`config.mk`:
```
export PLATFORM = asap7
export DESIGN_NAME = pc_sequencer
export DESIGN_NICKNAME = d
export VERILOG_FILES = /design/src/rtl/pc_sequencer.sv
export SDC_FILE = /design/constraint.sdc
export NUM_CORES = 1
export LEC_CHECK = 0
export BUFFER_PORTS_ARGS = -buffer_cell BUFx4_ASAP7_75t_R
export CAP_MARGIN = 25
export CORE_AREA = 2 2 8.6 8.8
export CORNER = TC
export DETAILED_ROUTE_END_ITERATION = 6
export DIE_AREA = 0 0 10.6 10.8
export PLACE_DENSITY = 0.79
export SKIP_LAST_GASP = 1
export SYNTH_ARGS = -nofsm -noshare
export SYNTH_HDL_FRONTEND = slang
export SYNTH_SLANG_ARGS = --single-unit
```
`constraint.sdc`:
```
# times in ps, capacitances in fF
create_clock -name CP -period 345 [get_ports CP]
set_input_delay 69 -clock CP [delete_from_list [all_inputs] [get_ports CP]]
set_output_delay 69 -clock CP [all_outputs]
set_load 1 [all_outputs]
```
`src/rtl/pc_sequencer.sv`:
```
// Program-counter sequencer: a chain of 4-bit counter slices with two-phase jump loading.
// Optional macro PC_HITMP_AUTOCLR_EN: a taken jump also clears the staged high part.
module pc_sequencer #(
    parameter int                   NIBBLES    = 4,
    parameter logic [4*NIBBLES-1:0] RESET_ADDR = '0
) (
    input  logic                   CP,
    input  logic                   _MR,
    input  logic                   INC,
    input  logic                   _PCHITMP_IN,
    input  logic                   _PCLO_IN,
    input  logic                   _JMP_COND,
    input  logic                   COND,
    input  logic [7:0]             D,
    output logic [4*NIBBLES-1:0]   PC,
    output logic [4*NIBBLES-9:0]   PCHITMP,
    output logic                   TC,
    output logic                   JUMPED,
    output logic                   FAULT
);

    localparam int W    = 4 * NIBBLES;
    localparam int HI_W = W - 8;

    typedef enum logic {
        IDLE,
        ARMED
    } state_t;

    state_t          state;
    logic [W-1:0]    pc_inc;
    logic [HI_W-1:0] d_hi;
    logic            take;
    logic            ripple;

    assign d_hi = HI_W'(D);
    assign take = ~_PCLO_IN | (~_JMP_COND & COND);

    // Each slice counts only while every lower slice is at 1111, like TC->CET on a 74163 chain.
    always_comb begin
        ripple = INC;
        pc_inc = PC;
        for (int i = 0; i < NIBBLES; i++) begin
            pc_inc[4*i +: 4] = PC[4*i +: 4] + {3'b000, ripple};
            ripple           = ripple & (PC[4*i +: 4] == 4'hF);
        end
    end

    assign TC = ripple;

    always_ff @(posedge CP or negedge _MR) begin
        if (!_MR) begin
            PC      <= RESET_ADDR;
            PCHITMP <= '0;
            JUMPED  <= 1'b0;
            FAULT   <= 1'b0;
            state   <= IDLE;
        end else begin
            if (!_PCHITMP_IN) begin
                PCHITMP <= d_hi;
                state   <= ARMED;
            end
`ifdef PC_HITMP_AUTOCLR_EN
            else if (take) begin
                PCHITMP <= '0;
                state   <= IDLE;
            end
`endif
            // The jump always uses the high part as it stood before this edge.
            if (take) begin
                PC     <= {PCHITMP, D};
                JUMPED <= 1'b1;
                if (state == IDLE) begin
                    FAULT <= 1'b1;
                end
            end else begin
                JUMPED <= 1'b0;
                if (INC) begin
                    PC <= pc_inc;
                end
            end
        end
    end

endmodule
```
Word level (Yosys, flattened, before mapping)

Index checks and enable logic that the tools add are counted.
Widths: inputs -> output; s select.

Equal/unequal tests: 4
Reduce and logical (&&, ||, !) cells: 2
Bitwise logic cells: 9
Multiplexer cells: 3
Shift-type cells: 0
Magnitude comparators: 0
Multiply operators: 0
Add/subtract/negate cells: 4
Divide/modulo/power cells: 0

Operators by type and width:

| operator           | number |
|---|---|
| $mux 16            | 2 |
| $add 4x1->4        | 4 |
| $eq 4x4->1 const B | 4 |
| $and 1x1->1        | 5 |
| $not 1->1          | 3 |
| $reduce_and 2->1   | 1 |
| $reduce_bool 2->1  | 1 |
| $mux 1             | 1 |
| $or 1x1->1         | 1 |

Memories: 0
Bits in latches: 0
Register bits: 27
Bits in read-only memories: 0
Bits in writable memories: 0

Depth between registers and ports, before layout

Gate-level depths: netlist of the first run.

Depth after elaboration: 7
Mapped depth: 6

Worst setup path before layout of the first run

OpenSTA, ideal clock, no wires.

Path type: reg2out
Start point: register PC[10]
End point: output port TC
Buffers on the path: 0
Stages on the path, launching flop included: 5
Path slack: 65.8 ps
Arrival time: 210.2 ps
Cells stage by stage: DFFASRHQNx1 -> OR3x1 -> OR4x1 -> OR4x1 -> INVx1

Longest elaborated chain between the ends: 3

Ends and longest elaborated chain:

| what                     | RTL line | source |
|---|---|---|
| start, declared          | 15       | `output logic [4*NIBBLES-1:0] PC,` |
| start signal, assigned   | 71       | `PC <= {PCHITMP, D};` |
| start signal, assigned   | 79       | `PC <= pc_inc;` |
| $eq 4x4->1               | 45       | `ripple = ripple & (PC[4*i +: 4] == 4'hF);` |
| $and 1x1->1 (2 in a row) | 45       |  |
| end, declared            | 17       | `output logic TC,` |

Every way passes these cells.

Worst setup path in the final report of the first run

Start point: register PC[3]
End point: output port TC

Longest elaborated chain between the ends: 5

Ends and longest elaborated chain:

| what                     | RTL line |
|---|---|
| $eq 4x4->1               | 45 |
| $and 1x1->1 (4 in a row) | 45 |

Every way passes these cells.

==> results of run 1 <==
-- routing by layer --
metal | GRT usage | vias up
M1 | - | 664
M2 | 0.107 | 948
M3 | 0.122 | 115
M4 | 0.0184 | 31
M5 | 0.0245 | 0
M6 | 0 | 0
M7 | 0 | -
-- final cells by class --
class	instances	area (sq um)
Tie cell	27	1.18
Sequential cell	27	10.2
Fill cell	207	11.6
Timing Repair Buffer	61	5.95
Multi-Input combinational cell	94	10.2
Tap cell	48	1.40
Inverter	31	1.36
Clock buffer	4	0.423
-- worst max-delay path: stages (launching register included) --
cell and delay [ps]:
DFFASRHQNx1 70, OR4x1 44, OR4x1 42, OR4x1 40, INVx1 12, BUFx4f 18
-- layout by cell type (no fill, tap or decap) --
cell type / instances
INVx1: 31
OR3x1: 7
OA21x2: 3
OR5x1: 5
OA211x2: 2
OR2x2: 7
OR4x2: 1
AO22x1: 1
NAND2x1: 4
BUFx10: 1
OAI21x1: 7
OA31x2: 1
TIEHIx1: 27
AO21x1: 18
DFFASRHQNx1: 27
BUFx2: 3
AND2x2: 19
BUFx3: 20
OR4x1: 5
XNOR2x2: 6
BUFx4: 40
AOI22x1: 1
AO31x2: 4
NOR3x1: 2
AND3x1: 1
BUFx4f: 1
-- kinds of logic (layout without fill, tap and decap cells) --
| family | Yosys count | count (layout) |
|---|---|---|
| XOR/XNOR | 6 | 6 |
| flip-flops | 27 | 27 |
| AND/OR/NAND/NOR | 51 | 51 |
| other | 1 | 27 |
| buffers and inverters | 39 | 96 |
| AO/OA/AOI/OAI | 37 | 37 |
-- final timing paths --
check	start	endpoint	cells after the start
max	PC[3]	TC	5
min	_MR	PC[13]	1
max reg2reg	PC[3]	PC[15]	6
min reg2reg	state	state	1
max in group asynchronous	_MR	PCHITMP[1]	1
min in group CP	_PCHITMP_IN	state	2
-- flip-flops by register name (all words and copies together), names as in the netlist --
register  cells
PC           16
state         1
PCHITMP       8
JUMPED        1
FAULT         1
-- power by group through the flow --
stage	logic, mW	registers [mW]	clock network [mW]
global route	0.0812	0.0893	0.0526
floorplan	0.0417	0.0923	0
global placement	0.0675	0.0932	0
detailed placement	0.0682	0.0935	0
finish	0.0772	0.0888	0.0498
CTS	0.0772	0.0888	0.0505
-- metrics by stage --
| step | instances | setup WS [ps] |
|---|---|---|
| 2_1_floorplan | 187 | 65.8 |
| 3_3_place_gp | 273 | 38.9 |
| 3_5_place_dp | 273 | 35.8 |
| 4_1_cts | 291 | -0.191 |
| 5_1_grt | 292 | -9.54 |
| 6_report | 292 | -2.52 |
-- what timing repair did --
item	CTS	global route
setup buffers	14	1
pin swaps	6	0
setup endpoints to repair	1	1
resized for setup	1	0
==> impl_metrics.env, run 1 <==
export IMPL_synth_comb_area_leader="simple AND/OR/NAND/NOR gates"
export IMPL_comb_power_share=0.358
export IMPL_nets=260
export IMPL_path_class="reg2out"
export IMPL_synthAdderAreaFrac=0
export IMPL_cts_buffer_depth=2
export IMPL_timing_fmax_mhz=2880
export IMPL_violations="negative setup slack"
export IMPL_synth_cell_types=23
export IMPL_root_buffer="BUFx2"
export IMPL_synth_xor_area_share=0.0429
export IMPL_yosys_area_top_type="DFFASRHQNx1"
export IMPL_grt_pass1_vias=1665
export IMPL_coreArea_sq_um=42.3
export IMPL_final_layout_size_suffix_gt1_frac=0.443
export IMPL_finalHoldWorstSlack_ps=17.9
export IMPL_die_area_sq_um=114
export IMPL_yosys_area_top_type_share=0.456
export IMPL_avgRoutedWirePerCell_um=1.79
export IMPL_async_reset_ff_frac=1.00
export IMPL_track_usage=0.0562
export IMPL_vias_per_cell=6.02
export IMPL_fin_util=0.726
export IMPL_rsz0062_at_grt="true"
export IMPL_powerDensity_nw_per_um2=7030
export IMPL_cp_max_fo=2
export IMPL_clk_pin_slew_ps=46
export IMPL_pwr_share_seq=0.412
export IMPL_period_needed_ps=348
export IMPL_cts_sinks=27
export IMPL_status="finished with violations"
export IMPL_r2r_setup_slack_ps=70
export IMPL_synthesis_area_sq_um=22.4
export IMPL_dr_wl_m4_um=50
export IMPL_min_period_over_period=1.01
export IMPL_vias=1758
export IMPL_swShare=0.317
export IMPL_p_leak_nw=21.8
export IMPL_gp_congestion=0.510
export IMPL_yosysSeqAreaShare=0.456
export IMPL_drt_antenna_violating_nets=0
export IMPL_n_antenna_cell=0
export IMPL_hold_viol=0
export IMPL_fin_area_sq_um=30.7
export IMPL_post_synth_top_count_cell="INVx1"
export IMPL_hold_buffers=0
export IMPL_htreeDepth=1
export IMPL_synth_seq_cells=27
export IMPL_num_rows=24
export IMPL_cts_buffers=3
export IMPL_synth_compound_area_share=0.194
export IMPL_grt_max_degree=28
export IMPL_clock_skew_ps=4.81
export IMPL_cp_start_kind="flop"
export IMPL_port_buffers=41
export IMPL_layout_setup_ws_ps=-2.52
export IMPL_grt_pass1_wl_um=816
export IMPL_syn2layout_area_growth_pct=37.0
export IMPL_vdd_drop_max_v=0.00163
export IMPL_first_iter_violations=6
export IMPL_die_x_um=10.6
export IMPL_postPlaceCellArea_sq_um=29.0
export IMPL_worstPathRequired_ps=276
export IMPL_synth_area_leaders="DFFASRHQNx1 (46%), AND2x2 (7.4%), AO21x1 (7.0%)"
export IMPL_p_clk_frac=0.231
export IMPL_grt_overflow=0
export IMPL_yosys_warnings=1
export IMPL_finalPower_mw=0.216
export IMPL_switching_power_mw=0.0683
export IMPL_wl_m3_um=265
export IMPL_p_int_mw=0.147
export IMPL_initial_core_util=0.530
export IMPL_clkLatencyLatePin_ps=53
export IMPL_hold_class="in2async"
export IMPL_ios=42
export IMPL_worstPathArrival_ps=279
export IMPL_syn_avg_cell_area_sq_um=0.139
export IMPL_synthCells=161
export IMPL_setup_viol=1
export IMPL_die_h_um=10.8
export IMPL_drt_pass1_iter_count=2
export IMPL_synthTopCellsByCount="INVx1 (31), DFFASRHQNx1 (27), AND2x2 (19)"
export IMPL_drc=0
export IMPL_end_kind="output port"
export IMPL_cts_tree="built"
export IMPL_top_layer="M5"
export IMPL_wl_m2_um=168
export IMPL_setup_tns_final_ps=-2.52
export IMPL_synthFlopType="DFFASRHQNx1"
export IMPL_finalMaxSlewViolations=0
export IMPL_tightest_slew_ps=89.3
export IMPL_max_cap_violations=0
export IMPL_maxSlewHeadroom=0.721
export IMPL_drt_total_wl_um=523
export IMPL_yosys_area_share_simple=0.217
export IMPL_hpwlAfterDp_um=398
Note: power is estimated with default switching activity, not from simulation.
==> inputs of run 2 (changes only) <==
Settings changed: CORE_AREA 2 2 8.6 8.8 to 2 2 8.5 8.7, DIE_AREA 0 0 10.6 10.8 to 0 0 10.5 10.7, MAX_ROUTING_LAYER set to M5, PLACE_DENSITY 0.79 to 0.81.
Clock period 345 ps to 437 ps, I/O delays scaled along.
==> impl_metrics.env, run 2 (synthesis results as in run 1) <==
export IMPL_setup_viol=0
export IMPL_min_period_over_period=0.906
export IMPL_track_usage=0.0710
export IMPL_n_fill_cell=228
export IMPL_avgRoutedWirePerCell_um=1.82
export IMPL_first_iter_violations=43
export IMPL_vdd_drop_max_v=0.00151
export IMPL_die_x_um=10.5
export IMPL_rsz0062_at_grt="false"
export IMPL_grt_overflow=0
export IMPL_cpMostUsedCell="OR4x1"
export IMPL_initial_core_util=0.539
export IMPL_cts_buffer_depth=2
export IMPL_hold_viol=0
export IMPL_root_buffer="BUFx2"
export IMPL_cts_sinks=27
export IMPL_htreeDepth=1
export IMPL_drt_antenna_violating_nets=0
export IMPL_grt_pass1_vias=1576
export IMPL_coreArea_sq_um=41.6
export IMPL_grt_pass1_wl_um=781
export IMPL_cpMaxStageDelayCell="DFFASRHQNx1"
export IMPL_nets=242
export IMPL_clk_pin_slew_ps=50
export IMPL_die_h_um=10.7
export IMPL_tightest_slew_ps=89.1
export IMPL_fin_util=0.697
export IMPL_setup_tns_final_ps=0
export IMPL_gp_congestion=0.569
export IMPL_max_cap_violations=0
export IMPL_hold_class="in2async"
export IMPL_slowest_delay_ps=83
export IMPL_largest_register="PC"
export IMPL_syn2layout_area_growth_pct=29.4
export IMPL_final_layout_size_suffix_gt1_frac=0.398
export IMPL_layout_setup_ws_ps=40.9
export IMPL_place_ws_ps=100
export IMPL_maxSlewHeadroom=0.721
export IMPL_layout_common_cells="BUFx4 (41), INVx1 (31), DFFASRHQNx1 (27), TIEHIx1 (27), AND2x2 (19)"
export IMPL_end_kind="output port"
export IMPL_grt_max_degree=28
export IMPL_crit_chain="OR3x1, OR4x1, OR4x1, INVx1, BUFx4"
export IMPL_postCtsSetupRepairBufs=0
export IMPL_vias=1644
export IMPL_drt_pass1_iter_count=2
export IMPL_period_needed_ps=396
export IMPL_postPlaceCellArea_sq_um=28.7
export IMPL_layout_commonest_cell="BUFx4"
export IMPL_rr_endpoint="PC[12]"
export IMPL_finalHoldWorstSlack_ps=34.8
export IMPL_clock_skew_ps=7.87
export IMPL_drt_total_wl_um=498
export IMPL_clkLatencyLatePin_ps=54
export IMPL_path_class="reg2out"
export IMPL_cts_tree="built"
export IMPL_worstPathRequired_ps=350
export IMPL_hold_buffers=0
export IMPL_p_leak_nw=19.3
export IMPL_num_rows=24
export IMPL_hpwlAfterDp_um=401
export IMPL_status="finished clean"
export IMPL_top_regs="PC (16), PCHITMP (8)"
export IMPL_vias_per_cell=6.00
export IMPL_r2r_start="PC[3]"
export IMPL_drc=0
export IMPL_timing_fmax_mhz=2520
export IMPL_cts_buffers=3
export IMPL_r2r_setup_slack_ps=153
export IMPL_port_buffers=41
export IMPL_largest_register_ffs=16
export IMPL_die_area_sq_um=112
export IMPL_finalMaxSlewViolations=0
export IMPL_powerDensity_nw_per_um2=5370
export IMPL_ios=42
export IMPL_fin_area_sq_um=29.0
export IMPL_cp_start_kind="flop"
export IMPL_n_antenna_cell=0
export IMPL_cp_max_fo=5
export IMPL_r2r_cells=4
export IMPL_worstPathArrival_ps=309
export IMPL_cts_resized=0
run 2: cell count changes in the layout (fill, tap and decap cells not counted):
cell,delta
BUFx4f,-1
BUFx3,-18
BUFx10,-1
INVx4,+1
BUFx4,+1
run 2: worst max-delay path by stage:
stage,from,end,slack (ps),cells after the start
2_1_floorplan,INC,TC,125,5
3_3_place_gp,COND,PC[13],102,7
3_5_place_dp,COND,PC[13],100,7
4_1_cts,PC[10],TC,41,5
5_1_grt,PC[10],TC,30,5
6_report,PC[10],TC,41,5
run 2: through the flow:
step                total power, mW  cells
floorplan                     0.106    187
global placement              0.126    270
detailed placement            0.127    270
CTS                           0.157    274
global route                  0.161    274
finish                        0.156    274
run 2: critical path, delay by kind of cell, from the launching register on:
kind | cells | cell delay [ps]
AND/OR/NAND/NOR | 3 | 139
flip-flops | 1 | 83
buffers and inverters | 2 | 32
run 2: layer usage:
metal / routed length (um) / share of wire / up-vias / track usage
M1: - / - / 628 / -
M2: 172 / 0.35 / 872 / 0.110
M3: 237 / 0.48 / 118 / 0.110
M4: 57 / 0.11 / 26 / 0.0236
M5: 31 / 0.062 / 0 / 0.0214
M6: 0 / 0 / 0 / -
M7: 0 / 0 / - / -
run 2: area by class of cell:
cell class	count	area (sq um)	area share
clock buffer	3	0.219	0.00754
tap	48	1.40	0.0482
tie	27	1.18	0.0407
multi-input combinational	94	10.2	0.351
timing repair buffer	43	4.36	0.150
inverter	31	1.36	0.0467
clock inverter	1	0.0875	0.00302
sequential	27	10.2	0.353
run 2: power by group:
group | total, mW | switching, mW | internal (mW)
sequential | 0.0724 | 0.00729 | 0.0651
clock | 0.0315 | 0.0232 | 0.00835
combinational | 0.0519 | 0.0227 | 0.0292
total | 0.156 | 0.0531 | 0.103
==> inputs of run 3 (changes only) <==
Settings changed: ABC_CLOCK_PERIOD_IN_PS set to 437, HOLD_SLACK_MARGIN set to 12.0, PLACE_DENSITY 0.81 to unset, PLACE_DENSITY_LB_ADDON set to 0.2.
==> impl_metrics.env, run 3 (synthesis results as in run 1) <==
export IMPL_path_class="reg2out"
export IMPL_p_leak_nw=19.5
export IMPL_finalMaxSlewViolations=0
export IMPL_vdd_drop_max_v=0.00116
export IMPL_hold_viol=0
export IMPL_tightest_slew_ps=90.2
export IMPL_layout_common_cells="BUFx4 (41), INVx1 (31), DFFASRHQNx1 (27), TIEHIx1 (27), AND2x2 (19)"
export IMPL_grt_pass1_wl_um=779
export IMPL_cp_depth=5
export IMPL_setup_viol=0
export IMPL_ios=42
export IMPL_postCtsSetupRepairBufs=0
export IMPL_coreArea_sq_um=41.6
export IMPL_end_kind="output port"
export IMPL_finalHoldWorstSlack_ps=36.5
export IMPL_cpMaxStageDelayCell="DFFASRHQNx1"
export IMPL_initial_core_util=0.539
export IMPL_drc=0
export IMPL_layout_commonest_cell="BUFx4"
export IMPL_fin_util=0.700
export IMPL_vias=1645
export IMPL_multi_input_comb_area_sq_um=10.2
export IMPL_rsz0062_at_grt="false"
export IMPL_powerDensity_nw_per_um2=5600
export IMPL_status="finished clean"
export IMPL_htreeDepth=1
export IMPL_period_needed_ps=395
export IMPL_cp_num_buf_inv=2
export IMPL_max_cap_violations=0
export IMPL_wl_m2_um=168
export IMPL_hold_buffers=0
export IMPL_wl_m3_um=246
export IMPL_crit_chain="OR3x1, OR4x1, OR4x1, INVx1, BUFx4"
export IMPL_num_rows=24
export IMPL_drt_total_wl_um=497
export IMPL_track_usage=0.0708
export IMPL_min_period_over_period=0.903
export IMPL_vias_per_cell=6.00
export IMPL_seq_area_sq_um=10.2
export IMPL_slowest_delay_ps=82
export IMPL_timing_fmax_mhz=2530
export IMPL_avgRoutedWirePerCell_um=1.81
export IMPL_grt_overflow=0
export IMPL_die_x_um=10.5
export IMPL_cp_max_fo=5
export IMPL_grt_pass1_vias=1614
export IMPL_final_layout_size_suffix_gt1_frac=0.398
export IMPL_largest_register_ffs=16
export IMPL_drt_pass1_iter_count=3
export IMPL_syn2layout_area_growth_pct=29.9
export IMPL_clkLatencyLatePin_ps=52
export IMPL_cp_start_kind="flop"
export IMPL_fin_area_sq_um=29.1
export IMPL_n_antenna_cell=0
export IMPL_dr_wl_m4_um=61
export IMPL_hold_class="in2async"
export IMPL_first_iter_violations=16
export IMPL_hpwlAfterDp_um=396
export IMPL_die_area_sq_um=112
export IMPL_port_buffers=41
export IMPL_largest_register="PC"
export IMPL_postPlaceCellArea_sq_um=28.7
export IMPL_cts_resized=0
export IMPL_root_buffer="BUFx2"
export IMPL_cts_buffer_depth=2
export IMPL_path_delay_family="simple AND/OR/NAND/NOR gates"
export IMPL_worstPathRequired_ps=350
export IMPL_cts_tree="built"
export IMPL_maxSlewHeadroom=0.718
export IMPL_clk_pin_slew_ps=48
export IMPL_cpMostUsedCell="OR4x1"
export IMPL_grt_max_degree=28
export IMPL_cts_buffers=3
export IMPL_setup_tns_final_ps=0
export IMPL_top_regs="PC (16), PCHITMP (8)"
export IMPL_nets=242
export IMPL_r2r_cells=4
export IMPL_clock_skew_ps=5.89
export IMPL_drt_antenna_violating_nets=0
export IMPL_gp_congestion=0.555
export IMPL_die_h_um=10.7
export IMPL_cts_sinks=27
export IMPL_place_ws_ps=110
export IMPL_n_fill_cell=243
export IMPL_layout_setup_ws_ps=42.4
export IMPL_worstPathArrival_ps=307
## run 3: changes by cell type in the layout (fill, tap and decap cells not counted)
cell	before	now
INVx4	1	0
BUFx10	0	1
## run 3: routing by layer
metal  part of all wire  track usage  up-vias
M7                    0            -        -
M6                    0            -        0
M5                0.042       0.0199        0
M4                 0.12       0.0312       25
M3                 0.49        0.111      115
M2                 0.34        0.103      877
M1                    -            -      628
## run 3: worst paths after layout
| path | from | to | slack, ps |
|---|---|---|---|
| min in group CP | _PCHITMP_IN | state | 48 |
| worst min-delay path | _MR | PC[7] | 37 |
| worst max-delay path | PC[10] | TC | 42 |
| worst max register to register | PC[10] | PC[15] | 156 |
| worst min register to register | state | state | 56 |
| max in group asynchronous | _MR | PC[5] | 372 |
## run 3: layout make-up
cell class,count,share of cell area
sequential,27,0.351
multi-input combinational,94,0.349
timing repair buffer,43,0.150
tap,48,0.0480
inverter,31,0.0465
tie,27,0.0405
clock buffer,4,0.0145
## run 3: power breakdown
part / switching [mW] / leakage [nW] / internal, mW
Sequential: 0.00737 / 4.71 / 0.0652
Clock: 0.0223 / 0.512 / 0.0167
Combinational: 0.0224 / 14.3 / 0.0292
Total: 0.0521 / 19.5 / 0.111
## run 3: through the flow
stage          instances  total power [mW]
2_1_floorplan        187             0.106
3_3_place_gp         270             0.126
3_5_place_dp         270             0.127
4_1_cts              274             0.164
5_1_grt              274             0.169
6_report             274             0.163
## run 3: worst reg2reg max path, delay by kind of cell, from the launching register on
family,cells,stage delay [ps]
AND/OR/NAND/NOR,3,159
flip-flops,1,82
AO/OA/AOI/OAI,1,37
